The PDK used here is IHP SG13G2 with a modified .lib file: the timing, capacitance and power values were changed, while the .lef, .gds and wire RC files are unchanged. All results below are for the modified .lib, and differ from what the original PDK gives.

===== config.mk =====
export PLATFORM = ihp-sg13g2
export DESIGN_NAME = sms23_inv_pow_seq
export DESIGN_NICKNAME = d
export VERILOG_FILES = /design/src/rtl/sms23_inv_pkg.sv /design/src/rtl/sms23_inv_pow_seq_gf64_poly_mul.sv /design/src/rtl/sms23_inv_pow_seq.sv
export SDC_FILE = /design/constraint.sdc
export NUM_CORES = 1
export LEC_CHECK = 0
export ABC_AREA = 1
export ABC_CLOCK_PERIOD_IN_PS = 1500
export BUFFER_PORTS_ARGS = -buffer_cell sg13g2_buf_2
export CAP_MARGIN = 20
export CORE_AREA = 22 22 97 174
export CTS_CLUSTER_SIZE = 7
export DETAILED_ROUTE_END_ITERATION = 7
export DIE_AREA = 0 0 119 196
export LIB_FILES = /design/modified/sg13g2_stdcell_typ_1p20V_25C.lib
export PLACE_DENSITY = 0.49
export SLEW_MARGIN = 10
export SYNTH_ARGS = -nofsm -noshare
export SYNTH_HDL_FRONTEND = slang
export SYNTH_HIERARCHICAL = 1
export SYNTH_SLANG_ARGS = --single-unit

===== constraint.sdc =====
create_clock -name clk -period 1.5 [get_ports clk]
set_clock_uncertainty 0.2 [all_clocks]
set_input_delay 0.075 -clock clk [delete_from_list [all_inputs] [get_ports clk]]
set_output_delay 0.075 -clock clk [all_outputs]
set_load 0.02 [all_outputs]

===== src/rtl/sms23_inv_pkg.sv =====
// Shared constants and types for the inverse power-map S-box (y^41 over GF(2^6)).
package sms23_inv_pkg;

  localparam int          W    = 6;
  localparam logic [6:0]  POLY = 7'h43;
  localparam logic [5:0]  EXP  = 6'd41;

  typedef enum logic [1:0] {
    IDLE = 2'd0,
    SQR  = 2'd1,
    MUL  = 2'd2,
    DONE = 2'd3
  } state_e;

  // One squaring per exponent bit plus one multiply per set bit.
  function automatic int unsigned calc_lat(input logic [W-1:0] e);
    int unsigned n;
    n = W;
    for (int unsigned i = 0; i < W; i++) begin
      n += int'(e[i]);
    end
    return n;
  endfunction

  localparam int unsigned LAT = calc_lat(EXP);

endpackage


===== src/rtl/sms23_inv_pow_seq_gf64_poly_mul.sv =====
// Combinational GF(2^W) multiply: carry-less product reduced modulo POLY.
module gf64_poly_mul #(
  parameter int         W    = sms23_inv_pkg::W,
  parameter logic [W:0] POLY = sms23_inv_pkg::POLY
) (
  input  logic [W-1:0] a,
  input  logic [W-1:0] b,
  output logic [W-1:0] c
);

  localparam int PW = 2 * W - 1;

  logic [PW-1:0] prod;

  always_comb begin
    prod = '0;
    for (int unsigned i = 0; i < W; i++) begin
      if (b[i]) begin
        prod = prod ^ (PW'(a) << i);
      end
    end
    // Clear product bits from the top down so each fold only touches lower bits.
    for (int unsigned i = PW - 1; i >= W; i--) begin
      if (prod[i]) begin
        prod = prod ^ (PW'(POLY) << (i - W));
      end
    end
    c = prod[W-1:0];
  end

endmodule


===== src/rtl/sms23_inv_pow_seq.sv =====
// Sequential inverse S-box: out = in^EXP by MSB-first square-and-multiply on one shared multiplier.
module sms23_inv_pow_seq #(
  parameter int           W    = sms23_inv_pkg::W,
  parameter logic [W:0]   POLY = sms23_inv_pkg::POLY,
  parameter logic [W-1:0] EXP  = sms23_inv_pkg::EXP
) (
  input  logic         clk,
  input  logic         rst,
  input  logic         in_valid,
  output logic         in_ready,
  input  logic [W-1:0] in_data,
  output logic         out_valid,
  input  logic         out_ready,
  output logic [W-1:0] out_data,
  output logic         busy
);

  import sms23_inv_pkg::*;

  localparam int IW = $clog2(W);

  state_e        state_q, state_d;
  logic [W-1:0]  base_q, base_d;
  logic [W-1:0]  acc_q, acc_d;
  logic [IW-1:0] idx_q, idx_d;
  logic          in_ready_q, in_ready_d;
  logic [W-1:0]  mul_a, mul_b, mul_c;

  gf64_poly_mul #(
    .W    (W),
    .POLY (POLY)
  ) u_mul (
    .a (mul_a),
    .b (mul_b),
    .c (mul_c)
  );

  always_comb begin
    state_d = state_q;
    base_d  = base_q;
    acc_d   = acc_q;
    idx_d   = idx_q;
    mul_a   = acc_q;
    mul_b   = acc_q;
    case (state_q)
      IDLE: begin
        if (in_valid && in_ready_q) begin
          base_d  = in_data;
          acc_d   = W'(1);
          idx_d   = IW'(W - 1);
          state_d = SQR;
        end
      end
      SQR: begin
        acc_d = mul_c;
        if (EXP[idx_q]) begin
          state_d = MUL;
        end else if (idx_q == '0) begin
          state_d = DONE;
        end else begin
          idx_d = idx_q - 1'b1;
        end
      end
      MUL: begin
        mul_b = base_q;
        acc_d = mul_c;
        if (idx_q == '0) begin
          state_d = DONE;
        end else begin
          idx_d   = idx_q - 1'b1;
          state_d = SQR;
        end
      end
      DONE: begin
        if (out_ready) begin
          state_d = IDLE;
        end
      end
      default: state_d = IDLE;
    endcase
    // Registered so in_ready stays low throughout reset and rises one cycle after.
    in_ready_d = (state_d == IDLE);
  end

  always_ff @(posedge clk) begin
    if (rst) begin
      state_q    <= IDLE;
      base_q     <= '0;
      acc_q      <= '0;
      idx_q      <= '0;
      in_ready_q <= 1'b0;
    end else begin
      state_q    <= state_d;
      base_q     <= base_d;
      acc_q      <= acc_d;
      idx_q      <= idx_d;
      in_ready_q <= in_ready_d;
    end
  end

  assign in_ready  = in_ready_q;
  assign out_valid = (state_q == DONE);
  assign out_data  = (state_q == DONE) ? acc_q : '0;
  assign busy      = (state_q == SQR) || (state_q == MUL);

endmodule


===== ihp-sg13g2_excerpts/config.mk =====
# Some lines of ihp-sg13g2/config.mk
# The design's config.mk overrides what is set with ?=.
export DONT_USE_CELLS += \
sg13g2_lgcp_1 \
sg13g2_sighold \
sg13g2_slgcp_1 \
sg13g2_dfrbp_2
export CORE_MARGIN ?= 17.5
export PLACE_DENSITY ?= 0.65
export MIN_ROUTING_LAYER    ?= Metal2
export MAX_ROUTING_LAYER    ?= Metal5

===== ihp-sg13g2_excerpts/tech.lef =====
# Some lines of ihp-sg13g2/lef/sg13g2_tech.lef
LAYER Metal1
  TYPE ROUTING ;
  DIRECTION HORIZONTAL ;
  PITCH 0.42 ;
  WIDTH 0.16 ;
END Metal1
LAYER Metal2
  TYPE ROUTING ;
  DIRECTION VERTICAL ;
  PITCH 0.48 ;
  WIDTH 0.20 ;
END Metal2
LAYER Metal3
  TYPE ROUTING ;
  DIRECTION HORIZONTAL ;
  PITCH 0.42 ;
  WIDTH 0.20 ;
END Metal3
LAYER Metal4
  TYPE ROUTING ;
  DIRECTION VERTICAL ;
  PITCH 0.48 ;
  WIDTH 0.20 ;
END Metal4
LAYER Metal5
  TYPE ROUTING ;
  DIRECTION HORIZONTAL ;
  PITCH 0.42 ;
  WIDTH 0.20 ;
END Metal5
# Some lines of ihp-sg13g2/lef/sg13g2_stdcell.lef
SITE CoreSite
  CLASS CORE ;
  SIZE 0.48 BY 3.78 ;
END CoreSite

===== ihp-sg13g2_excerpts/setRC.tcl =====
# Some lines of ihp-sg13g2/setRC.tcl
# Resistance in kohm and capacitance in pF, per um of wire. Final timing uses extracted values instead.
set_layer_rc -layer Metal2 -resistance 2.53519E-03 -capacitance 1.69121E-04
set_layer_rc -layer Metal3 -resistance 1.54329E-03 -capacitance 1.82832E-04
set_layer_rc -layer Metal4 -resistance 6.31424E-04 -capacitance 1.66454E-04
set_layer_rc -layer Metal5 -resistance 6.84051E-04 -capacitance 8.57431E-05
set_wire_rc -signal -resistance 2.07259E-03 -capacitance 1.73072E-04
set_wire_rc -clock -resistance 2.48603E-03 -capacitance 1.44812E-04

===== ihp-sg13g2_excerpts/modified/cells.lib =====
/* modified .lib (not the original values) */
/* Excerpt of the modified library that the flow read. Cells: for some kinds of gate, the type with
   the most instances after synthesis (run 1). It also covers part of the worst setup path after
   layout (run 1). Delay tables are given for some arcs of that path, cut to the rows and columns
   near its slews and loads. Where several tables fit an arc's edges, the slowest sets its delay;
   tables that set no delay on this path are left out. The other tables are samples, cut to their
   first index points. Everything else is left out. */
/* /design/modified/sg13g2_stdcell_typ_1p20V_25C.lib (modified) */
library (sg13g2_stdcell_typ_1p20V_25C) {
  delay_model : table_lookup;
  capacitive_load_unit (1,pf);
  leakage_power_unit : "1pW";
  time_unit : "1ns";
  voltage_unit : "1V";
  nom_voltage : 1.2;
  power_lut_template (POWER_7x7ds1) {
    variable_1 : input_transition_time;
    variable_2 : total_output_net_capacitance;
  }
  lu_table_template (TIMING_DELAY_7x7ds1) {
    variable_1 : input_net_transition;
    variable_2 : total_output_net_capacitance;
  }
  power_lut_template (passive_POWER_7x1ds1) {
    variable_1 : input_transition_time;
  }
  cell (sg13g2_a21oi_1) {
    area : 9.072;
    cell_leakage_power : 40.0669;
    pin (Y) {
      direction : "output";
      function : "!((A1*A2)+B1)";
      timing () {
        related_pin : "A2";
        timing_sense : negative_unate;
        timing_type : combinational;
        cell_rise (TIMING_DELAY_7x7ds1) {
          index_1 ("0.0186, 0.0966");
          index_2 ("0.001, 0.0234, 0.039");
          values ( \
            "0.036264, 0.123058, 0.182687", \
            "0.0548622, 0.14496, 0.204682" \
          );
        }
      }
      internal_power () {
        related_pin : "B1";
        rise_power (POWER_7x7ds1) {
          index_1 ("0.0186, 0.0966, 0.174");
          index_2 ("0.001, 0.0234, 0.039");
          values ( \
            "0.00163154, 0.00195706, 0.00192703", \
            "0.00158829, 0.00177601, 0.00181095", \
            "0.00170033, 0.00172032, 0.0017636" \
          );
        }
      }
    }
    pin (A1) {
      direction : "input";
      capacitance : 0.0030742;
    }
    pin (A2) {
      direction : "input";
      capacitance : 0.00311048;
    }
    pin (B1) {
      direction : "input";
      capacitance : 0.00293586;
    }
  }
  cell (sg13g2_buf_4) {
    area : 14.5152;
    cell_leakage_power : 118.074;
    pin (X) {
      direction : "output";
      function : "A";
    }
    pin (A) {
      direction : "input";
      capacitance : 0.00325789;
    }
  }
  cell (sg13g2_buf_8) {
    area : 23.5872;
    pin (X) {
      direction : "output";
      function : "A";
      timing () {
        related_pin : "A";
        timing_sense : positive_unate;
        timing_type : combinational;
        cell_fall (TIMING_DELAY_7x7ds1) {
          index_1 ("0.0186, 0.0966");
          index_2 ("0.001, 0.1872, 0.312");
          values ( \
            "0.0472806, 0.096438, 0.123227", \
            "0.0751485, 0.125213, 0.152047" \
          );
        }
      }
    }
    pin (A) {
      direction : "input";
      capacitance : 0.00753789;
    }
  }
  cell (sg13g2_dfrbpq_1) {
    area : 48.9888;
    cell_leakage_power : 270.573;
    pin (Q) {
      direction : "output";
      function : "IQ";
      timing () {
        related_pin : "CLK";
        timing_sense : non_unate;
        timing_type : rising_edge;
        cell_fall (TIMING_DELAY_7x7ds1) {
          index_1 ("0.0186, 0.0966, 0.174");
          index_2 ("0.001, 0.0234");
          values ( \
            "0.178971, 0.242577", \
            "0.222597, 0.286349", \
            "0.251925, 0.315644" \
          );
        }
      }
    }
    pin (CLK) {
      direction : "input";
      capacitance : 0.00307434;
      internal_power () {
        rise_power (passive_POWER_7x1ds1) {
          index_1 ("0.0186, 0.0966");
          values ( \
            "0.0110468, 0.0106605" \
          );
        }
      }
    }
    pin (D) {
      direction : "input";
      capacitance : 0.00157578;
    }
    pin (RESET_B) {
      direction : "input";
      capacitance : 0.00564619;
    }
    ff (IQ,IQN) {
      clear : "RESET_B'";
      clocked_on : "CLK";
      next_state : "D";
    }
  }
  cell (sg13g2_inv_1) {
    area : 5.4432;
    cell_leakage_power : 36.5419;
    pin (Y) {
      direction : "output";
      function : "!(A)";
      timing () {
        related_pin : "A";
        timing_sense : negative_unate;
        timing_type : combinational;
        cell_rise (TIMING_DELAY_7x7ds1) {
          index_1 ("0.0186, 0.0966");
          index_2 ("0.001, 0.0234");
          values ( \
            "0.013984, 0.0577299", \
            "0.0270867, 0.0866177" \
          );
        }
      }
    }
    pin (A) {
      direction : "input";
      capacitance : 0.0030395;
    }
  }
  cell (sg13g2_mux2_1) {
    area : 18.144;
    cell_leakage_power : 86.2186;
    pin (X) {
      direction : "output";
      function : "(!S*A0)+(S*A1)";
      timing () {
        related_pin : "S";
        timing_sense : negative_unate;
        timing_type : combinational;
        when : "(A0 * !A1)";
        cell_rise (TIMING_DELAY_7x7ds1) {
          index_1 ("0.0186, 0.0966");
          index_2 ("0.001, 0.0234, 0.039");
          values ( \
            "0.0901384, 0.144147, 0.17822", \
            "0.116113, 0.170203, 0.204287" \
          );
        }
      }
    }
    pin (A0) {
      direction : "input";
      capacitance : 0.00325324;
    }
    pin (A1) {
      direction : "input";
      capacitance : 0.00337499;
    }
    pin (S) {
      direction : "input";
      capacitance : 0.00590886;
    }
  }
  cell (sg13g2_nand2_1) {
    area : 7.2576;
    cell_leakage_power : 30.0609;
    pin (Y) {
      direction : "output";
      function : "!(A*B)";
      timing () {
        related_pin : "B";
        timing_sense : negative_unate;
        timing_type : combinational;
        cell_rise (TIMING_DELAY_7x7ds1) {
          index_1 ("0.0186, 0.0966");
          index_2 ("0.001, 0.0234");
          values ( \
            "0.0195945, 0.0667754", \
            "0.0386551, 0.09877" \
          );
        }
      }
      internal_power () {
        related_pin : "B";
        rise_power (POWER_7x7ds1) {
          index_1 ("0.0186, 0.0966, 0.174");
          index_2 ("0.001, 0.0234");
          values ( \
            "0.00132352, 0.00142363", \
            "0.00122002, 0.00133127", \
            "0.00129895, 0.00128942" \
          );
        }
      }
    }
    pin (A) {
      direction : "input";
      capacitance : 0.00242418;
    }
    pin (B) {
      direction : "input";
      capacitance : 0.00250162;
    }
  }
  cell (sg13g2_nor2_1) {
    area : 7.2576;
    cell_leakage_power : 49.7541;
    pin (Y) {
      direction : "output";
      function : "!(A+B)";
      timing () {
        related_pin : "A";
        timing_sense : negative_unate;
        timing_type : combinational;
        cell_rise (TIMING_DELAY_7x7ds1) {
          index_1 ("0.0186, 0.0966, 0.174");
          index_2 ("0.001, 0.0234");
          values ( \
            "0.0390115, 0.160813", \
            "0.0610179, 0.189757", \
            "0.0729752, 0.215012" \
          );
        }
      }
    }
    pin (A) {
      direction : "input";
      capacitance : 0.00246295;
    }
    pin (B) {
      direction : "input";
      capacitance : 0.00236444;
    }
  }
  cell (sg13g2_o21ai_1) {
    area : 9.072;
    cell_leakage_power : 46.8568;
    pin (Y) {
      direction : "output";
      function : "!((A1+A2)*B1)";
      timing () {
        related_pin : "A1";
        timing_sense : negative_unate;
        timing_type : combinational;
        cell_rise (TIMING_DELAY_7x7ds1) {
          index_1 ("0.0186, 0.0966, 0.174");
          index_2 ("0.001, 0.0234, 0.039");
          values ( \
            "0.070852, 0.237045, 0.350843", \
            "0.101069, 0.271394, 0.385492", \
            "0.120717, 0.300791, 0.415307" \
          );
        }
      }
    }
    pin (A1) {
      direction : "input";
      capacitance : 0.00337155;
    }
    pin (A2) {
      direction : "input";
      capacitance : 0.0033406;
    }
    pin (B1) {
      direction : "input";
      capacitance : 0.00320963;
    }
  }
  cell (sg13g2_tiehi) {
    area : 7.2576;
    cell_leakage_power : 37.743;
    pin (L_HI) {
      direction : "output";
      function : "1";
    }
  }
  cell (sg13g2_xor2_1) {
    area : 14.5152;
    cell_leakage_power : 85.0158;
    pin (X) {
      direction : "output";
      function : "(A^B)";
      timing () {
        related_pin : "A";
        timing_sense : non_unate;
        timing_type : combinational;
        cell_rise (TIMING_DELAY_7x7ds1) {
          index_1 ("0.0186, 0.0966, 0.174");
          index_2 ("0.001, 0.0234, 0.039");
          values ( \
            "0.0587262, 0.190667, 0.281033", \
            "0.0873396, 0.223767, 0.314427", \
            "0.10485, 0.25163, 0.343049" \
          );
        }
      }
    }
    pin (A) {
      direction : "input";
      capacitance : 0.00603253;
    }
    pin (B) {
      direction : "input";
      capacitance : 0.00539239;
    }
  }
}

The following results are with the modified .lib, not the original.
Yosys cells after proc, flatten, opt, wreduce, memory -nomap -nowiden
Memories as Yosys holds them, arrays and structs flattened. A register that Yosys moved wholly into a read port is not among the register bits.
Index checks and enable logic that the tools add are counted.
Word-level totals
  output and inout port bits: 9
  word-level logic and storage cells: 62
  bits in read-only memories: 8
  input port bits: 10
  register bits after elaboration: 18
  memories: 1
Memory list
  (no name shown): depth 8, bits a word 1, read ports 1, clocked after Yosys merged registers in 1, wr ports 0, line sms23_inv_pow_seq.sv:56  | if (EXP[idx_q]) begin
Operators by class
  eq/ne operators: 5
  add/sub/neg operators: 1
  order comparisons: 1
  reduce and logical (&&, ||, !) cells: 11
  bitwise gates (word level): 10
  mux-type cells: 28
Operators by type and width (count)
  $mux W11: 5
  $mux W6: 5
  $mux W3: 6
  $mux W2: 6
  $pmux W6 S2: 1
  $xor A11 B10 Y11: 1
  $xor A11 B11 Y11: 1
  $xor A11 B7 Y11: 1
  $xor A11 B8 Y11: 1
  $xor A11 B9 Y11: 1
  $not A2 Y2: 5
  $pmux W3 S3: 1
  $pmux W2 S4: 1
  $mux W5: 1
  $eq A2 B2 Y1 const B: 2
  $logic_not A2 Y1: 2
  $lt A3 B4 Y1 const B: 1
  $mux W4: 1
  $ne A2 B2 Y1 const B: 2
  $reduce_and A2 Y1: 2
  $logic_not A3 Y1: 1
  $reduce_and A3 Y1: 1
  $reduce_bool A3 Y1: 1
  $sub A3 B1 Y3 const B: 1
  6 further kinds: 6

Depth between registers and ports, before layout
Gate-level depths: netlist (run 1).
  word-level depth: 24
  mapped depth: 18
  mapped depth without buffers: 17

Cells and area by module
The synthesis (run 1) kept the hierarchy.
By module, submodules not included
  sms23_inv_pow_seq: cells each 138, area each 1926.9 sq um, seq. area each 930.8 sq um, times used 1
  gf64_poly_mul: cells each 167, area each 1342.7 sq um, seq. area each 0.0 sq um, times used 1

Worst setup path after synthesis (run 1)
OpenSTA, ideal clock, no wires.
  path type: flip-flop to flip-flop
  start point: register state_q[0]
  end point: register acc_q[5]
  arrival time: 959 ps
  clock period less this slack: 1298 ps
  path slack: 202 ps
  cell stages (with the launch flop): 12
  setup time: 139 ps
  cells stage by stage: dfrbpq_1 inv_1 nand2_2 buf_4 mux2_1 nand2_1 xor2_1 xor2_1 nand2_1 nand2_1 nand2_1 a21oi_1
Between the ends
  elaborated cells between the ends (all ways): 22
  those cells by class: eq/ne (3); mux (9); bitwise (6); reduce/logical (4)
RTL lines
  start, declared: line sms23_inv_pow_seq.sv:22  | state_e state_q, state_d;
  start signal, assigned: line sms23_inv_pow_seq.sv:93  | state_q <= state_d;
  $eq A2 B2 Y1 *: line sms23_inv_pow_seq.sv:45  | case (state_q)
  $mux W6 *: line sms23_inv_pow_seq.sv:45
  named net mul_b[3]: line sms23_inv_pow_seq.sv:27  | logic [W-1:0] mul_a, mul_b, mul_c;
  $mux W11 *: line sms23_inv_pow_seq_gf64_poly_mul.sv:18  | if (b[i]) begin
  $xor A11 B10 Y11: line sms23_inv_pow_seq_gf64_poly_mul.sv:19  | prod = prod ^ (PW'(a) << i);
  $mux W11 *: line sms23_inv_pow_seq_gf64_poly_mul.sv:18
  $xor A11 B11 Y11: line sms23_inv_pow_seq_gf64_poly_mul.sv:19
  $mux W11 *: line sms23_inv_pow_seq_gf64_poly_mul.sv:18
  $not A2 Y2 (no source line)
  $mux W6 *: line sms23_inv_pow_seq_gf64_poly_mul.sv:24  | if (prod[i]) begin
  named net mul_c[5]: line sms23_inv_pow_seq.sv:27
  $pmux W6 S2 *: line sms23_inv_pow_seq.sv:45
  end signal, assigned: line sms23_inv_pow_seq.sv:89  | acc_q <= '0;
  end signal, assigned: line sms23_inv_pow_seq.sv:95  | acc_q <= acc_d;
  end, declared: line sms23_inv_pow_seq.sv:24  | logic [W-1:0] acc_q, acc_d;
Mark *: on every way through the listed nets, which the timed path passes. The rest lies on a longest branch.
A chain may end at the register's enable or synchronous reset.

Worst setup path in the final report (run 1)
  start point: register state_q[0]
  end point: register acc_q[2]
Between the ends
  elaborated cells between the ends (all ways): 26
  those cells by class: eq/ne (3); mux (12); bitwise (7); reduce/logical (4)
RTL lines (line)
  $eq A2 B2 Y1 *: sms23_inv_pow_seq.sv:45
  $mux W6 *: sms23_inv_pow_seq.sv:45
  named net mul_b[4]: sms23_inv_pow_seq.sv:27
  $mux W11 *: sms23_inv_pow_seq_gf64_poly_mul.sv:18
  $xor A11 B11 Y11: sms23_inv_pow_seq_gf64_poly_mul.sv:19
  $mux W11 *: sms23_inv_pow_seq_gf64_poly_mul.sv:18
  $mux W6: sms23_inv_pow_seq_gf64_poly_mul.sv:24
  $mux W5: sms23_inv_pow_seq_gf64_poly_mul.sv:24
  $not A2 Y2 (no source line)
  $mux W4: sms23_inv_pow_seq_gf64_poly_mul.sv:24
  $not A2 Y2 (no source line)
  $mux W3 *: sms23_inv_pow_seq_gf64_poly_mul.sv:24
  named net mul_c[2]: sms23_inv_pow_seq.sv:27
  $pmux W6 S2 *: sms23_inv_pow_seq.sv:45
Marks and branches as above.

Cells and area after synthesis (run 1), for the excerpt's cell types
Instances and area
  nand2_1: count 143, area 1037.8 sq um
  inv_1: count 35, area 190.5 sq um
  a21oi_1: count 23, area 208.7 sq um
  dfrbpq_1: count 19, area 930.8 sq um
  nor2_1: count 11, area 79.8 sq um
  xor2_1: count 8, area 116.1 sq um
  mux2_1: count 3, area 54.4 sq um
  buf_4: count 2, area 29.0 sq um
  o21ai_1: count 2, area 18.1 sq um
  tiehi: count 1, area 7.3 sq um
  other types (11): count 58, area 596.9 sq um
  total: count 305, area 3269.5 sq um

Cell delays on the worst setup path of the routed design (run 1)
With extracted wires. A load is pins plus wire; the timer also models wire resistance, so a delay can differ from the table's value at that load.
Start of the path
  path type: flip-flop to flip-flop
  launch clock arrival: 0.0999 ns
Arcs
  dfrbpq_1: timing arc CLK->Q, edges rise->fall, wire delay to the input 0.0000 ns, input slew 0.0196 ns, fanout 2, load 0.0074 pF, arc delay 0.1975 ns
  inv_1: timing arc A->Y, edges fall->rise, wire delay to the input 0.0001 ns, input slew 0.0367 ns, fanout 2, load 0.0095 pF, arc delay 0.0350 ns
  nand2_2: timing arc A->Y, edges rise->fall, wire delay to the input 0.0000 ns, input slew 0.0326 ns, fanout 3, load 0.0188 pF, arc delay 0.0533 ns
  buf_8: timing arc A->X, edges fall->fall, wire delay to the input 0.0002 ns, input slew 0.0499 ns, fanout 6, load 0.0350 pF, arc delay 0.0673 ns
  mux2_1: timing arc S->X, edges fall->rise, wire delay to the input 0.0005 ns, input slew 0.0215 ns, fanout 6, load 0.0288 pF, arc delay 0.1564 ns
  nand2_1: timing arc A->Y, edges rise->fall, wire delay to the input 0.0012 ns, input slew 0.0982 ns, fanout 3, load 0.0101 pF, arc delay 0.0734 ns
  inv_1: timing arc A->Y, edges fall->rise, wire delay to the input 0.0001 ns, input slew 0.0582 ns, fanout 2, load 0.0070 pF, arc delay 0.0344 ns
  nand2_1: timing arc A->Y, edges rise->fall, wire delay to the input 0.0001 ns, input slew 0.0287 ns, fanout 1, load 0.0036 pF, arc delay 0.0327 ns
  nand2_1: timing arc B->Y, edges fall->rise, wire delay to the input 0.0000 ns, input slew 0.0257 ns, fanout 1, load 0.0054 pF, arc delay 0.0307 ns
  nand2_2: timing arc A->Y, edges rise->fall, wire delay to the input 0.0000 ns, input slew 0.0261 ns, fanout 3, load 0.0116 pF, arc delay 0.0396 ns
  nand2_2: timing arc B->Y, edges fall->rise, wire delay to the input 0.0001 ns, input slew 0.0341 ns, fanout 4, load 0.0165 pF, arc delay 0.0391 ns
  nand2_1: timing arc A->Y, edges rise->fall, wire delay to the input 0.0001 ns, input slew 0.0351 ns, fanout 2, load 0.0098 pF, arc delay 0.0542 ns
  nand2_1: timing arc B->Y, edges fall->rise, wire delay to the input 0.0002 ns, input slew 0.0499 ns, fanout 1, load 0.0034 pF, arc delay 0.0327 ns
  nand2_1: timing arc A->Y, edges rise->fall, wire delay to the input 0.0000 ns, input slew 0.0242 ns, fanout 1, load 0.0034 pF, arc delay 0.0311 ns
  nand2_1: timing arc A->Y, edges fall->rise, wire delay to the input 0.0000 ns, input slew 0.0236 ns, fanout 1, load 0.0076 pF, arc delay 0.0321 ns
  nand2_1: timing arc B->Y, edges rise->fall, wire delay to the input 0.0001 ns, input slew 0.0339 ns, fanout 1, load 0.0077 pF, arc delay 0.0505 ns
  a21oi_1: timing arc A2->Y, edges fall->rise, wire delay to the input 0.0001 ns, input slew 0.0519 ns, fanout 1, load 0.0024 pF, arc delay 0.0498 ns
At the end point
  arrival time: 1.1125 ns
  required time: 1.2614 ns
  path slack: 0.1488 ns

The following results are with the modified .lib, not the original.
==> results of run 1 <==
[through the flow]
| stage | power, uW | hold WS, ns | setup slack (ns) | cells |
|---|---|---|---|---|
| floorplan | 1220 | -0.0369 | 0.202 | 323 |
| global placement | 1400 | -0.0123 | 0.119 | 351 |
| detailed placement | 1400 | -0.00927 | 0.0694 | 351 |
| CTS | 1750 | 0.00750 | 0.0621 | 364 |
| global route | 1890 | 0.0288 | 0.000270 | 365 |
| finish | 1770 | 0.00837 | 0.149 | 365 |
[sequential cells by signal (all words and copies together) (netlist names), named ones only]
signal and flops:
base_q 6, idx_q 3, in_ready 1, state_q 2, acc_q 6
[worst paths after layout]
kind	cells past startpoint	end
max	16	acc_q[2]
min	5	state_q[0]
max reg2reg	16	acc_q[2]
min reg2reg	2	base_q[2]
[synth_stat cells]
cell type / count / area share [%]
sg13g2_nor2_1: 11 / 2.4
sg13g2_nand3_1: 14 / 3.9
sg13g2_nor2_2: 1 / 0.33
sg13g2_buf_4: 2 / 0.89
sg13g2_dfrbpq_1: 19 / 28
sg13g2_nand2b_1: 10 / 2.8
sg13g2_o21ai_1: 2 / 0.55
sg13g2_inv_1: 35 / 5.8
sg13g2_xor2_1: 8 / 3.6
sg13g2_xnor2_1: 6 / 2.7
sg13g2_a21oi_1: 23 / 6.4
sg13g2_nand2_2: 14 / 4.7
sg13g2_tiehi: 1 / 0.22
sg13g2_nor2b_1: 4 / 1.1
sg13g2_nand2b_2: 2 / 0.89
sg13g2_buf_1: 1 / 0.22
sg13g2_buf_2: 1 / 0.28
sg13g2_nand3b_1: 2 / 0.78
sg13g2_nand2_1: 143 / 32
sg13g2_mux2_1: 3 / 1.7
sg13g2_inv_2: 3 / 0.67
[cells by family after synthesis]
| logic type | Yosys count | share of synthesized area [%] |
|---|---|---|
| xor gates and xnor gates | 14 | 6.22 |
| DFF | 19 | 28.5 |
| buffers and inverters | 42 | 7.88 |
| muxes | 3 | 1.66 |
| and+or+nand+nor | 201 | 48.6 |
| other | 1 | 0.222 |
| AOI/OAI and AO/OA | 25 | 6.94 |
[layout by cell type, fill, tap and decap left out]
cell type / n
sg13g2_mux2_2: 1
sg13g2_nand3_1: 14
sg13g2_xnor2_1: 6
sg13g2_buf_2: 19
sg13g2_nand2b_2: 2
sg13g2_mux2_1: 2
sg13g2_tiehi: 19
sg13g2_nand3b_1: 2
sg13g2_xor2_1: 8
sg13g2_dlygate4sd3_1: 7
sg13g2_nand2b_1: 10
sg13g2_buf_4: 1
sg13g2_nor2b_1: 4
sg13g2_nand2_1: 143
sg13g2_dfrbpq_1: 19
sg13g2_nor2_2: 1
sg13g2_a21oi_2: 3
sg13g2_nor2_1: 11
sg13g2_o21ai_1: 2
sg13g2_inv_2: 3
sg13g2_buf_8: 6
sg13g2_buf_1: 13
sg13g2_inv_1: 35
sg13g2_nand2_2: 14
sg13g2_a21oi_1: 20
[timing repair]
| item | in CTS | in global routing |
|---|---|---|
| resized for setup | 0 | 4 |
| setup endpoints to repair | 0 | 6 |
| hold buffers | 7 | 0 |
| endpoints found under the hold margin | 8 | 0 |
| setup buffers | 0 | 1 |
[final cells by class]
class / count / area [um^2] / share of cell area [%]
multi-input combinational: 243 / 2090 / 53.5
sequential: 19 / 931 / 23.8
timing repair buffer: 40 / 405 / 10.3
inverter: 38 / 212 / 5.43
tie: 19 / 138 / 3.53
clock buffer: 6 / 132 / 3.39
[layer usage]
metal   share of wire [%]  vias to the layer above  global-route usage, %
Metal3                 45                       29                   6.67
Metal4                2.7                        0                      0
Metal1                  -                     1041                      -
Metal5                  0                        -                      0
Metal2                 53                      780                   10.8
[power by group through the flow]
stage,Combinational (uW),Clock (uW),Sequential (uW)
floorplan,357,0,868
global placement,545,0,854
detailed placement,550,0,854
CTS,559,345,850
global route,675,360,860
finish,582,335,850
[worst min-delay path: cells and delay by family]
kind            cells  cell delay [ns]
compound gates      1             0.04
buf+inv             2             0.07
simple gates        2             0.09
==> implementation parameters, run 1 <==
Parameter                              Value

Floorplanning
  Vertical extent of the die ... ~200 um
  Tapcells ... 0
  Placeable Area ... ~0.011 mm^2
  Die Width ... roughly 120 um
  Number of core rows ... 40
  Number of top-level pins ... 19
  Die outline area ... 0.0233 mm^2
  Starting density of the core ... between 20% and 30%

Timing
  Number of max-fanout violations in the final report ... 0
  Final number of setup-violating endpoints ... 0
  Final Slew Violations ... 0
  Slew at the pin closest to its max-slew limit ... about 0.17 ns
  Final critical path time including I/O delays and setup ... ~1.4 ns
  Number of hold-slack violations in the final timing report ... 0
  Max Fclk ... 740 MHz
  Final sum of negative setup slack ... 0 ns
  Max-slew headroom ... approximately 93%
  Setup repair after global routing missed its margin ... false
  Final worst path period share ... 90.1%

Drt
  Wl on Metal2 ... around 3.6 mm
  Drt total wl ... 6.78 mm
  DRC ... 0
  Vias ... between 1500 and 2000
  First drt pass iteration count ... 4
  Vias per cell ... between 5 and 6
  Wirelength per Cell ... 18.6 um
  Number of violations reported at the end of detailed-routing iteration 0 ... between 60 and 70
  Metal3 wirelength from detailed routing ... around 3.0 mm
  WL Metal4 ... 183 um
  Antenna Violating Nets Remaining ... 0

GRT
  Maximum number of pins on one net before global-route repair ... 9
  Via count of the first global-routing pass ... 1846
  Initial antenna violation count ... 0
  Global route total overflow ... 0
  Wire length of the first global-routing pass ... about 11 mm
  Aggregate global-route resource usage ... under 10%

Finish
  P&R area growth vs syn ... 19.6%
  Final net count ... approximately 380
  Final core utilization ... 34.5%
  Finished layout cell area ... 0.00391 mm^2
  Number of inserted filler cells in the final layout ... 789
  Fraction of final layout cells with drive strength greater than 1 ... 13.7%
  Diodes inserted ... 0

Min path
  Hold path startpoint ... out_ready
  Tightest Hold Check Type ... in -> reg

Logic synthesis
  Number of synthesized register bits ... 19
  Sequential cell area fraction in the yosys report ... between 20% and 30%
  Average instance area after synthesis ... about 11 um^2
  Count of synthesis-stage warnings from yosys ... 4
  Area of the mapped netlist ... approximately 0.0033 mm^2
  Instance count of the mapped netlist ... 305
  Library cells used by synthesis ... 21

Worst setup path
  Most numerous cell on the critical path ... sg13g2_nand2_1
  Worst-path cell chain ... inv_1 -> nand2_2 -> buf_8 -> mux2_1 -> nand2_1 -> inv_1 -> nand2_1 -> nand2_1 -> nand2_2 -> nand2_2 -> nand2_1 -> nand2_1 -> nand2_1 -> nand2_1 -> nand2_1 -> a21oi_1
  RR Startpoint ... state_q[0]
  Sort of element at the end of the critical path ... flip-flop
  Critical path required time ... between 1 and 1.5 ns
  Crit-path max FO ... 6
  Standard cell with the maximum stage delay on the critical path ... sg13g2_dfrbpq_1
  Critical path launch point type ... flip-flop
  Crit-path max cell delay ... 0.20 ns
  Cell family with most CP delay ... simple AND/OR/NAND/NOR gates
  Register-to-Register Setup Slack ... ~0.15 ns
  Critical setup path kind ... reg -> reg
  Critical Path AT ... 1.11 ns
  Worst setup path start ... state_q[0]
  CP bufs+invs ... 3

Run status
  Outcome ... finished clean

Power and ir drop
  Clock network fraction of total power ... 19.0%
  Leakage Power ... 0.295 uW
  Total power divided by cell area ... 452 mW/mm^2
  NetSw ... a little under 600 uW
  Switching fraction of total power ... between 30% and 40%
  Part of the power in registers ... 48.1%
  Internal power ... about 1200 uW
  Max IR drop VDD ... 4.37 mV
  Combinational Power Share ... about a third

Clock tree
  Clock Root Buffer ... sg13g2_buf_8
  # clock sinks ... 19
  TritonCTS clock tree ... done
  Clock latency of the later-clocked register in the worst-skew pair ... around 0.1 ns
  Number of buffers inserted during clock tree synthesis ... 5
  Post-CTS clock slew at the launch and capture registers of the worst setup and hold paths ... approximately 0.020 ns
  CTS Buffer Depth ... 2
  H-tree levels ... 2

Flow run
  Max-cap viol count ... 0

Placement
  Routability-driven placement congestion ratio ... slightly below 0.5
  Quantity of I/O buffers inserted on ports ... 18
  Hpwl dp ... about 5.5 mm
  Placed instance area ... 0.00362 mm^2
Power figures use the tool's default switching activity.
==> run 2: changes to the inputs <==
ABC_AREA = not set   (was 1)
CORE_AREA = 22 22 96 172   (was 22 22 97 174)
DIE_AREA = 0 0 118 194   (was 0 0 119 196)
SYNTH_HIERARCHICAL = not set   (was 1)
The following results are with the modified .lib, not the original.
==> implementation parameters, run 2 <==
Parameter                              Value

Clock tree
  Post-CTS clock slew at the launch and capture registers of the worst setup and hold paths ... 0.02 ns (about the same)
  # clock sinks ... 19 (unchanged)
  Number of buffers inserted during clock tree synthesis ... 5 (unchanged)
  CTS Buffer Depth ... 2 (unchanged)
  H-tree levels ... 2 (unchanged)
  TritonCTS clock tree ... done
  Clock latency of the later-clocked register in the worst-skew pair ... 0.10 ns (about the same)
  Clock Root Buffer ... sg13g2_buf_8

Drt
  Wirelength per Cell ... 23.8 um (+28%)
  Vias per cell ... 5.73 (+13%)
  Vias ... 1839 (-0.59%)
  WL Metal4 ... 977 um (+430%)
  DRC ... 0 (unchanged)
  First drt pass iteration count ... 4 (unchanged)
  Number of violations reported at the end of detailed-routing iteration 0 ... 101 (+55%)
  Metal3 wirelength from detailed routing ... 2.26 mm (-26%)
  Wl on Metal2 ... 4.40 mm (+23%)
  Drt total wl ... 7.64 mm (+13%)
  Antenna Violating Nets Remaining ... 0 (unchanged)
  Highest Signal Layer ... Metal4

Floorplanning
  Number of top-level pins ... 19 (unchanged)
  Tapcells ... 0 (unchanged)
  Number of core rows ... 39 (-2.5%)
  Die outline area ... 0.0229 mm^2 (-1.9%)
  Vertical extent of the die ... 194 um (-1.0%)
  Die Width ... 118 um (-0.84%)
  Starting density of the core ... 29.2% (+0.28 points)
  Placeable Area ... 0.0109 mm^2 (-3.8%)

Flow run
  Max-cap viol count ... 0 (unchanged)

Worst setup path
  Most numerous cell on the critical path ... sg13g2_xnor2_1
  Critical path required time ... 1.25 ns (about the same)
  Register-to-Register Setup Slack ... 0.06 ns (-0.09 ns)
  Crit-path max cell delay ... 0.20 ns (about the same)
  Worst-path cell chain ... buf_2 -> nand2_1 -> xnor2_1 -> xnor2_1 -> mux2_1 -> a21oi_1 -> xnor2_1 -> o21ai_1
  Standard cell with the maximum stage delay on the critical path ... sg13g2_dfrbpq_1
  Critical setup path kind ... reg -> reg
  Crit-path max FO ... 8 (+2)
  Critical path launch point type ... flip-flop
  Sort of element at the end of the critical path ... flip-flop
  Critical Path AT ... 1.19 ns (+0.08 ns)

Logic synthesis
  Average instance area after synthesis ... 12.8 um^2 (+19%)
  Main synth FF type ... sg13g2_dfrbpq_1
  Area of the mapped netlist ... 0.00318 mm^2 (-2.8%)
  Yosys top cell area share ... 29.3% (-2.4 points)
  Biggest area contributors in the synthesized netlist ... sg13g2_dfrbpq_1 29%, sg13g2_nand2_1 13%, sg13g2_xnor2_1 9.1%
  Most used standard cell by instance count after synthesis ... sg13g2_nand2_1
  Library cells used by synthesis ... 27 (+29%)
  Most numerous cell types in the synthesized netlist ... 56 x sg13g2_nand2_1, 21 x sg13g2_a21oi_1, 20 x sg13g2_xnor2_1
  Sequential cell area fraction in the yosys report ... 29.3% (+0.83 points)
  Instance count of the mapped netlist ... 249 (-18%)
  Post-synth top area cell ... sg13g2_dfrbpq_1
  Count of synthesis-stage warnings from yosys ... 1 (-3)
  Number of synthesized register bits ... 19 (unchanged)

Timing
  Slew at the pin closest to its max-slew limit ... 0.221 ns (+0.0555 ns)
  Final number of setup-violating endpoints ... 0 (unchanged)
  Max-slew headroom ... 91.2% (-2.2 points)
  Max Fclk ... 693 MHz (-6.4%)
  Hold slack ... 0.0393 ns (+0.0310 ns)
  Number of max-fanout violations in the final report ... 0 (unchanged)
  Number of hold-slack violations in the final timing report ... 0 (unchanged)
  Final Slew Violations ... 0 (unchanged)
  Setup repair after global routing missed its margin ... false
  Final worst path period share ... 96.3% (+6.2 points)
  Final critical path time including I/O delays and setup ... 1.44 ns (+0.0926 ns)

Finish
  Sequential cell area ... 938 um^2 (+0.78%)
  Total area of multi-input combinational cells ... 0.00201 mm^2 (-4.1%)
  Final core utilization ... 35.8% (+1.3 points)
  P&R area growth vs syn ... 23.0%
  Registers with the most flip-flops ... acc_q (6), base_q (6), idx_q (3)
  Final net count ... 332 (-12%)
  Fraction of final layout cells with drive strength greater than 1 ... 13.1% (-0.61 points)
  Top library cells by usage in the layout, fill and taps aside ... 56 x sg13g2_nand2_1, 28 x sg13g2_buf_1, 26 x sg13g2_buf_2
  Diodes inserted ... 0 (unchanged)
  Number of inserted filler cells in the final layout ... 745 (-5.6%)
  Commonest non-fill, non-tap cell in the layout ... sg13g2_nand2_1

Min path
  Tightest Hold Check Type ... in -> reg

GRT
  Aggregate global-route resource usage ... 5.00% (+0.76 points)
  Initial antenna violation count ... 0 (unchanged)
  Wire length of the first global-routing pass ... 11.8 mm (+5.8%)
  Maximum number of pins on one net before global-route repair ... 9 (unchanged)
  Via count of the first global-routing pass ... 1739 (-5.8%)
  Global route total overflow ... 0 (unchanged)

Power and ir drop
  Switching fraction of total power ... 25.2% (-7.7 points)
  Internal power ... 1050 uW (-11%)
  Combinational Power Share ... 20.7% (-12 points)
  Clock network fraction of total power ... 24.2% (+5.2 points)
  Max IR drop VDD ... 3.29 mV (-25%)
  NetSw ... 354 uW (-39%)
  Total power divided by cell area ... 360 mW/mm^2 (-20%)
  Leakage Power ... 0.280 uW (-5.0%)
  Part of the power in registers ... 55.1% (+7.0 points)

Run status
  Outcome ... finished clean

Placement
  Quantity of I/O buffers inserted on ports ... 18 (unchanged)
  Hpwl dp ... 6.45 mm (+17%)
  Routability-driven placement congestion ratio ... 0.498 (+0.30%)
run 2: changes by cell type in the layout (fill, tap and decap cells not counted), moves of 10 or more:
cell,change
sg13g2_xnor2_1,+14
sg13g2_inv_1,-25
sg13g2_mux2_1,+10
sg13g2_nand2_2,-14
sg13g2_nand2_1,-87
sg13g2_nand3_1,-10
sg13g2_buf_1,+15
sg13g2_and2_1,+11
sg13g2_o21ai_1,+13
run 2: layout make-up:
| class | instances | share of cell area (%) |
|---|---|---|
| Timing Repair Buffer | 66 | 16.3 |
| Clock buffer | 6 | 3.39 |
| Tie cell | 19 | 3.53 |
| Multi-Input combinational cell | 201 | 51.4 |
| Inverter | 10 | 1.39 |
| Sequential cell | 19 | 24.0 |
run 2: cells by family (layout without fill, tap and decap cells):
group / Yosys count / after routing / share of synthesized area, %
AND/OR/NAND/NOR: 116 / 116 / 29.8
flip-flops: 19 / 19 / 29.3
multiplexers: 12 / 12 / 6.85
AO/OA/AOI/OAI: 45 / 45 / 13.5
XOR/XNOR: 28 / 28 / 12.8
buffers and inverters: 28 / 82 / 7.54
other: 1 / 19 / 0.228
run 2: per-stage QoR:
step / total power (uW) / setup slack, ns / std cells / instance area, um^2 / TNS, ns
floorplan: 967 / 0.0252 / 267 / 3310 / 0
global placement: 1060 / -0.000168 / 306 / 3600 / -0.000168
CTS: 1430 / 0.00000466 / 321 / 3890 / 0
global route: 1500 / 0.00324 / 321 / 3910 / 0
finish: 1410 / 0.0562 / 321 / 3910 / 0
detailed placement: 1060 / 0.00697 / 306 / 3600 / 0
run 2: metal layers:
layer   global-route usage [%]  vias up
Metal5                       0        -
Metal4                    1.20        0
Metal3                    5.15       86
Metal2                    15.3      796
Metal1                       -      957
run 2: worst paths after layout:
path,from,endpoint,depth (start not counted)
hold reg to reg,acc_q[1],acc_q[1],2
setup / recovery,acc_q[5],acc_q[2],8
hold / removal,in_valid,state_q[0],5
setup reg to reg,acc_q[5],acc_q[2],8
run 2: what timing repair did:
action | CTS | global route
hold buffers | 8 | 0
pin swaps | 0 | 4
hold endpoints to repair | 8 | 0
setup buffers | 1 | 0
endpoints found under the setup margin | 1 | 4
resized for setup | 0 | 6
run 2: critical path: cells and delay by family, from the launching register on:
| family | cells | cell delay, ns |
|---|---|---|
| xor gates and xnor gates | 3 | 0.37 |
| DFF | 1 | 0.20 |
| AOI/OAI and AO/OA | 2 | 0.19 |
| muxes | 1 | 0.17 |
| buffers and inverters | 1 | 0.09 |
| and+or+nand+nor | 1 | 0.08 |
run 2: power groups by stage:
stage	sequential (uW)	clock, uW	combinational, uW
after floorplan	776	0	191
after global placement	777	0	279
after detailed placement	778	0	278
after CTS	774	359	295
after global routing	779	383	334
final	775	340	291
==> run 3: changes to the inputs <==
SETUP_SLACK_MARGIN = 0.5   (was not set)
SLEW_MARGIN = 15   (was 10)
The following results are with the modified .lib, not the original.
==> implementation parameters, run 3 (synthesis gave the netlist of run 2 again) <==
Parameter                              Value

Timing
  Number of hold-slack violations in the final timing report ... 0 (unchanged)
  Final critical path time including I/O delays and setup ... 1.50 ns (+0.0559 ns)
  Final sum of negative setup slack ... 0 ns (unchanged)
  Number of max-fanout violations in the final report ... 0 (unchanged)
  Final worst path period share ... 100% (+3.7 points)
  Hold slack ... 0.0506 ns (+0.0113 ns)
  Final number of setup-violating endpoints ... 0 (unchanged)
  Max Fclk ... 667 MHz (-3.7%)
  Slew at the pin closest to its max-slew limit ... 0.270 ns (+0.0484 ns)
  Final Slew Violations ... 0 (unchanged)
  Max-slew headroom ... 89.2% (-1.9 points)
  Setup repair after global routing missed its margin ... true

Min path
  Tightest Hold Check Type ... in -> reg
  Hold path startpoint ... in_valid

Placement
  Placed instance area ... 0.00363 mm^2 (+0.91%)
  Quantity of I/O buffers inserted on ports ... 18 (unchanged)
  Total placed cells including tap cells ... 310 (+1.3%)
  Hpwl dp ... 6.77 mm (+4.9%)
  Routability-driven placement congestion ratio ... 0.514 (+3.2%)

Worst setup path
  Critical setup path kind ... reg -> reg
  RR Startpoint ... state_q[1]
  Critical Path AT ... 1.26 ns (+0.07 ns)
  Most numerous cell on the critical path ... sg13g2_xnor2_1
  Standard cell with the maximum stage delay on the critical path ... sg13g2_dfrbpq_2
  Critical path launch point type ... flip-flop
  Critical path required time ... 1.26 ns (about the same)
  Worst-path cell chain ... nor2b_2 -> buf_8 -> mux2_1 -> xnor2_1 -> xnor2_1 -> xnor2_1 -> xnor2_1 -> o21ai_1
  Sort of element at the end of the critical path ... flip-flop
  Crit-path max cell delay ... 0.21 ns (about the same)
  Crit-path max FO ... 5 (-3)
  Worst setup path start ... state_q[1]

Floorplanning
  Starting density of the core ... 29.2% (unchanged)
  Placeable Area ... 0.0109 mm^2 (unchanged)
  Number of top-level pins ... 19 (unchanged)
  Vertical extent of the die ... 194 um (unchanged)
  Tapcells ... 0 (unchanged)
  Die Width ... 118 um (unchanged)
  Number of core rows ... 39 (unchanged)
  Die outline area ... 0.0229 mm^2 (unchanged)

Drt
  DRC ... 0 (unchanged)
  Antenna Violating Nets Remaining ... 0 (unchanged)
  Number of violations reported at the end of detailed-routing iteration 0 ... 144 (+43%)
  Drt total wl ... 9.03 mm (+18%)
  Vias per cell ... 5.58 (-2.5%)
  Wirelength per Cell ... 24.6 um (+3.4%)
  First drt pass iteration count ... 4 (unchanged)
  Vias ... 2049 (+11%)

Power and ir drop
  Total power divided by cell area ... 337 mW/mm^2 (-6.5%)
  Part of the power in registers ... 48.1% (-7.0 points)
  Max IR drop VDD ... 2.95 mV (-10%)
  Internal power ... 1170 uW (+11%)
  Combinational Power Share ... 29.3% (+8.6 points)
  Leakage Power ... 0.249 uW (-11%)
  Switching fraction of total power ... 27.8% (+2.6 points)
  Clock network fraction of total power ... 22.5% (-1.7 points)
  NetSw ... 449 uW (+27%)

Run status
  Outcome ... finished clean

Clock tree
  Clock Root Buffer ... sg13g2_buf_8
  Clock latency of the later-clocked register in the worst-skew pair ... 0.10 ns (about the same)
  CTS Buffer Depth ... 2 (unchanged)
  Number of buffers inserted during clock tree synthesis ... 5 (unchanged)
  H-tree levels ... 2 (unchanged)
  TritonCTS clock tree ... done
  Post-CTS clock slew at the launch and capture registers of the worst setup and hold paths ... 0.02 ns (about the same)
  # clock sinks ... 19 (unchanged)

Finish
  Commonest non-fill, non-tap cell in the layout ... sg13g2_buf_1
  P&R area growth vs syn ... 51.3%
  Sequential cell area ... 947 um^2 (+0.97%)
  Registers with the most flip-flops ... acc_q (6), base_q (6), idx_q (3)
  Finished layout cell area ... 0.00481 mm^2 (+23%)
  Number of inserted filler cells in the final layout ... 701 (-5.9%)
  Final cell count without fillers ... 367 (+14%)
  Diodes inserted ... 0 (unchanged)
  Total area of multi-input combinational cells ... 0.00220 mm^2 (+9.4%)
  Final net count ... 377 (+14%)
  Fraction of final layout cells with drive strength greater than 1 ... 33.8% (+21 points)
  Top library cells by usage in the layout, fill and taps aside ... 41 x sg13g2_buf_1, 39 x sg13g2_nand2_1, 39 x sg13g2_buf_2

GRT
  Aggregate global-route resource usage ... 5.51% (+0.51 points)
  Global route total overflow ... 0 (unchanged)
  Wire length of the first global-routing pass ... 13.1 mm (+11%)
  Via count of the first global-routing pass ... 1869 (+7.5%)
  Initial antenna violation count ... 0 (unchanged)
  Maximum number of pins on one net before global-route repair ... 9 (unchanged)

Flow run
  Max-cap viol count ... 0 (unchanged)
-- run 3: cell type report --
type / count / area share [%]
Clock buffer: 7 / 2.91
Multi-Input combinational cell: 201 / 45.7
Inverter: 10 / 1.13
Timing Repair Buffer: 111 / 27.7
Tie cell: 19 / 2.87
Sequential cell: 19 / 19.7
-- run 3: worst paths after layout --
| check | to | slack, ns | cells after the start |
|---|---|---|---|
| max | acc_q[2] | 0.0004 | 8 |
| min | idx_q[0] | 0.05 | 5 |
| max reg2reg | acc_q[2] | 0.0004 | 8 |
| min reg2reg | base_q[0] | 0.14 | 2 |
-- run 3: metrics by stage --
step           util (%)  setup slack (ns)  total power [uW]
6_report           44.1          0.000359              1620
5_1_grt            44.1           -0.0692              1690
4_1_cts            40.4            0.0605              1550
3_5_place_dp       33.3           -0.0120              1070
3_3_place_gp       33.3           -0.0220              1070
2_1_floorplan         -            0.0572               974
-- run 3: worst max-delay path, delay by kind of cell, from the launching register on --
family	cells	cell delay (ns)
simple gates	1	0.10
buf+inv	1	0.06
mux	1	0.12
xor+xnor	4	0.58
flops	1	0.21
compound gates	1	0.07
-- run 3: power by group through the flow --
stage	sequential, uW	combinational [uW]	clock (uW)
floorplan	778	196	0
global route	782	510	399
finish	779	475	365
CTS	777	397	372
detailed placement	781	286	0
global placement	780	286	0
-- run 3: routing by layer --
| metal | global-route usage [%] | vias up | share of wire [%] | wire length (um) |
|---|---|---|---|---|
| Metal5 | 0 | - | 0 | 0 |
| Metal4 | 0.858 | 0 | 8.4 | 755 |
| Metal1 | - | 1050 | - | - |
| Metal2 | 17.4 | 903 | 61 | 5520 |
| Metal3 | 5.62 | 96 | 31 | 2760 |
-- run 3: what timing repair did --
action,4_1_cts,5_1_grt
hold buffers,7,0
endpoints found under the setup margin,27,27
gates resized for setup,56,53
endpoints found under the hold margin,7,0
cloned,0,0
pin swaps,28,37
setup buffers,30,13
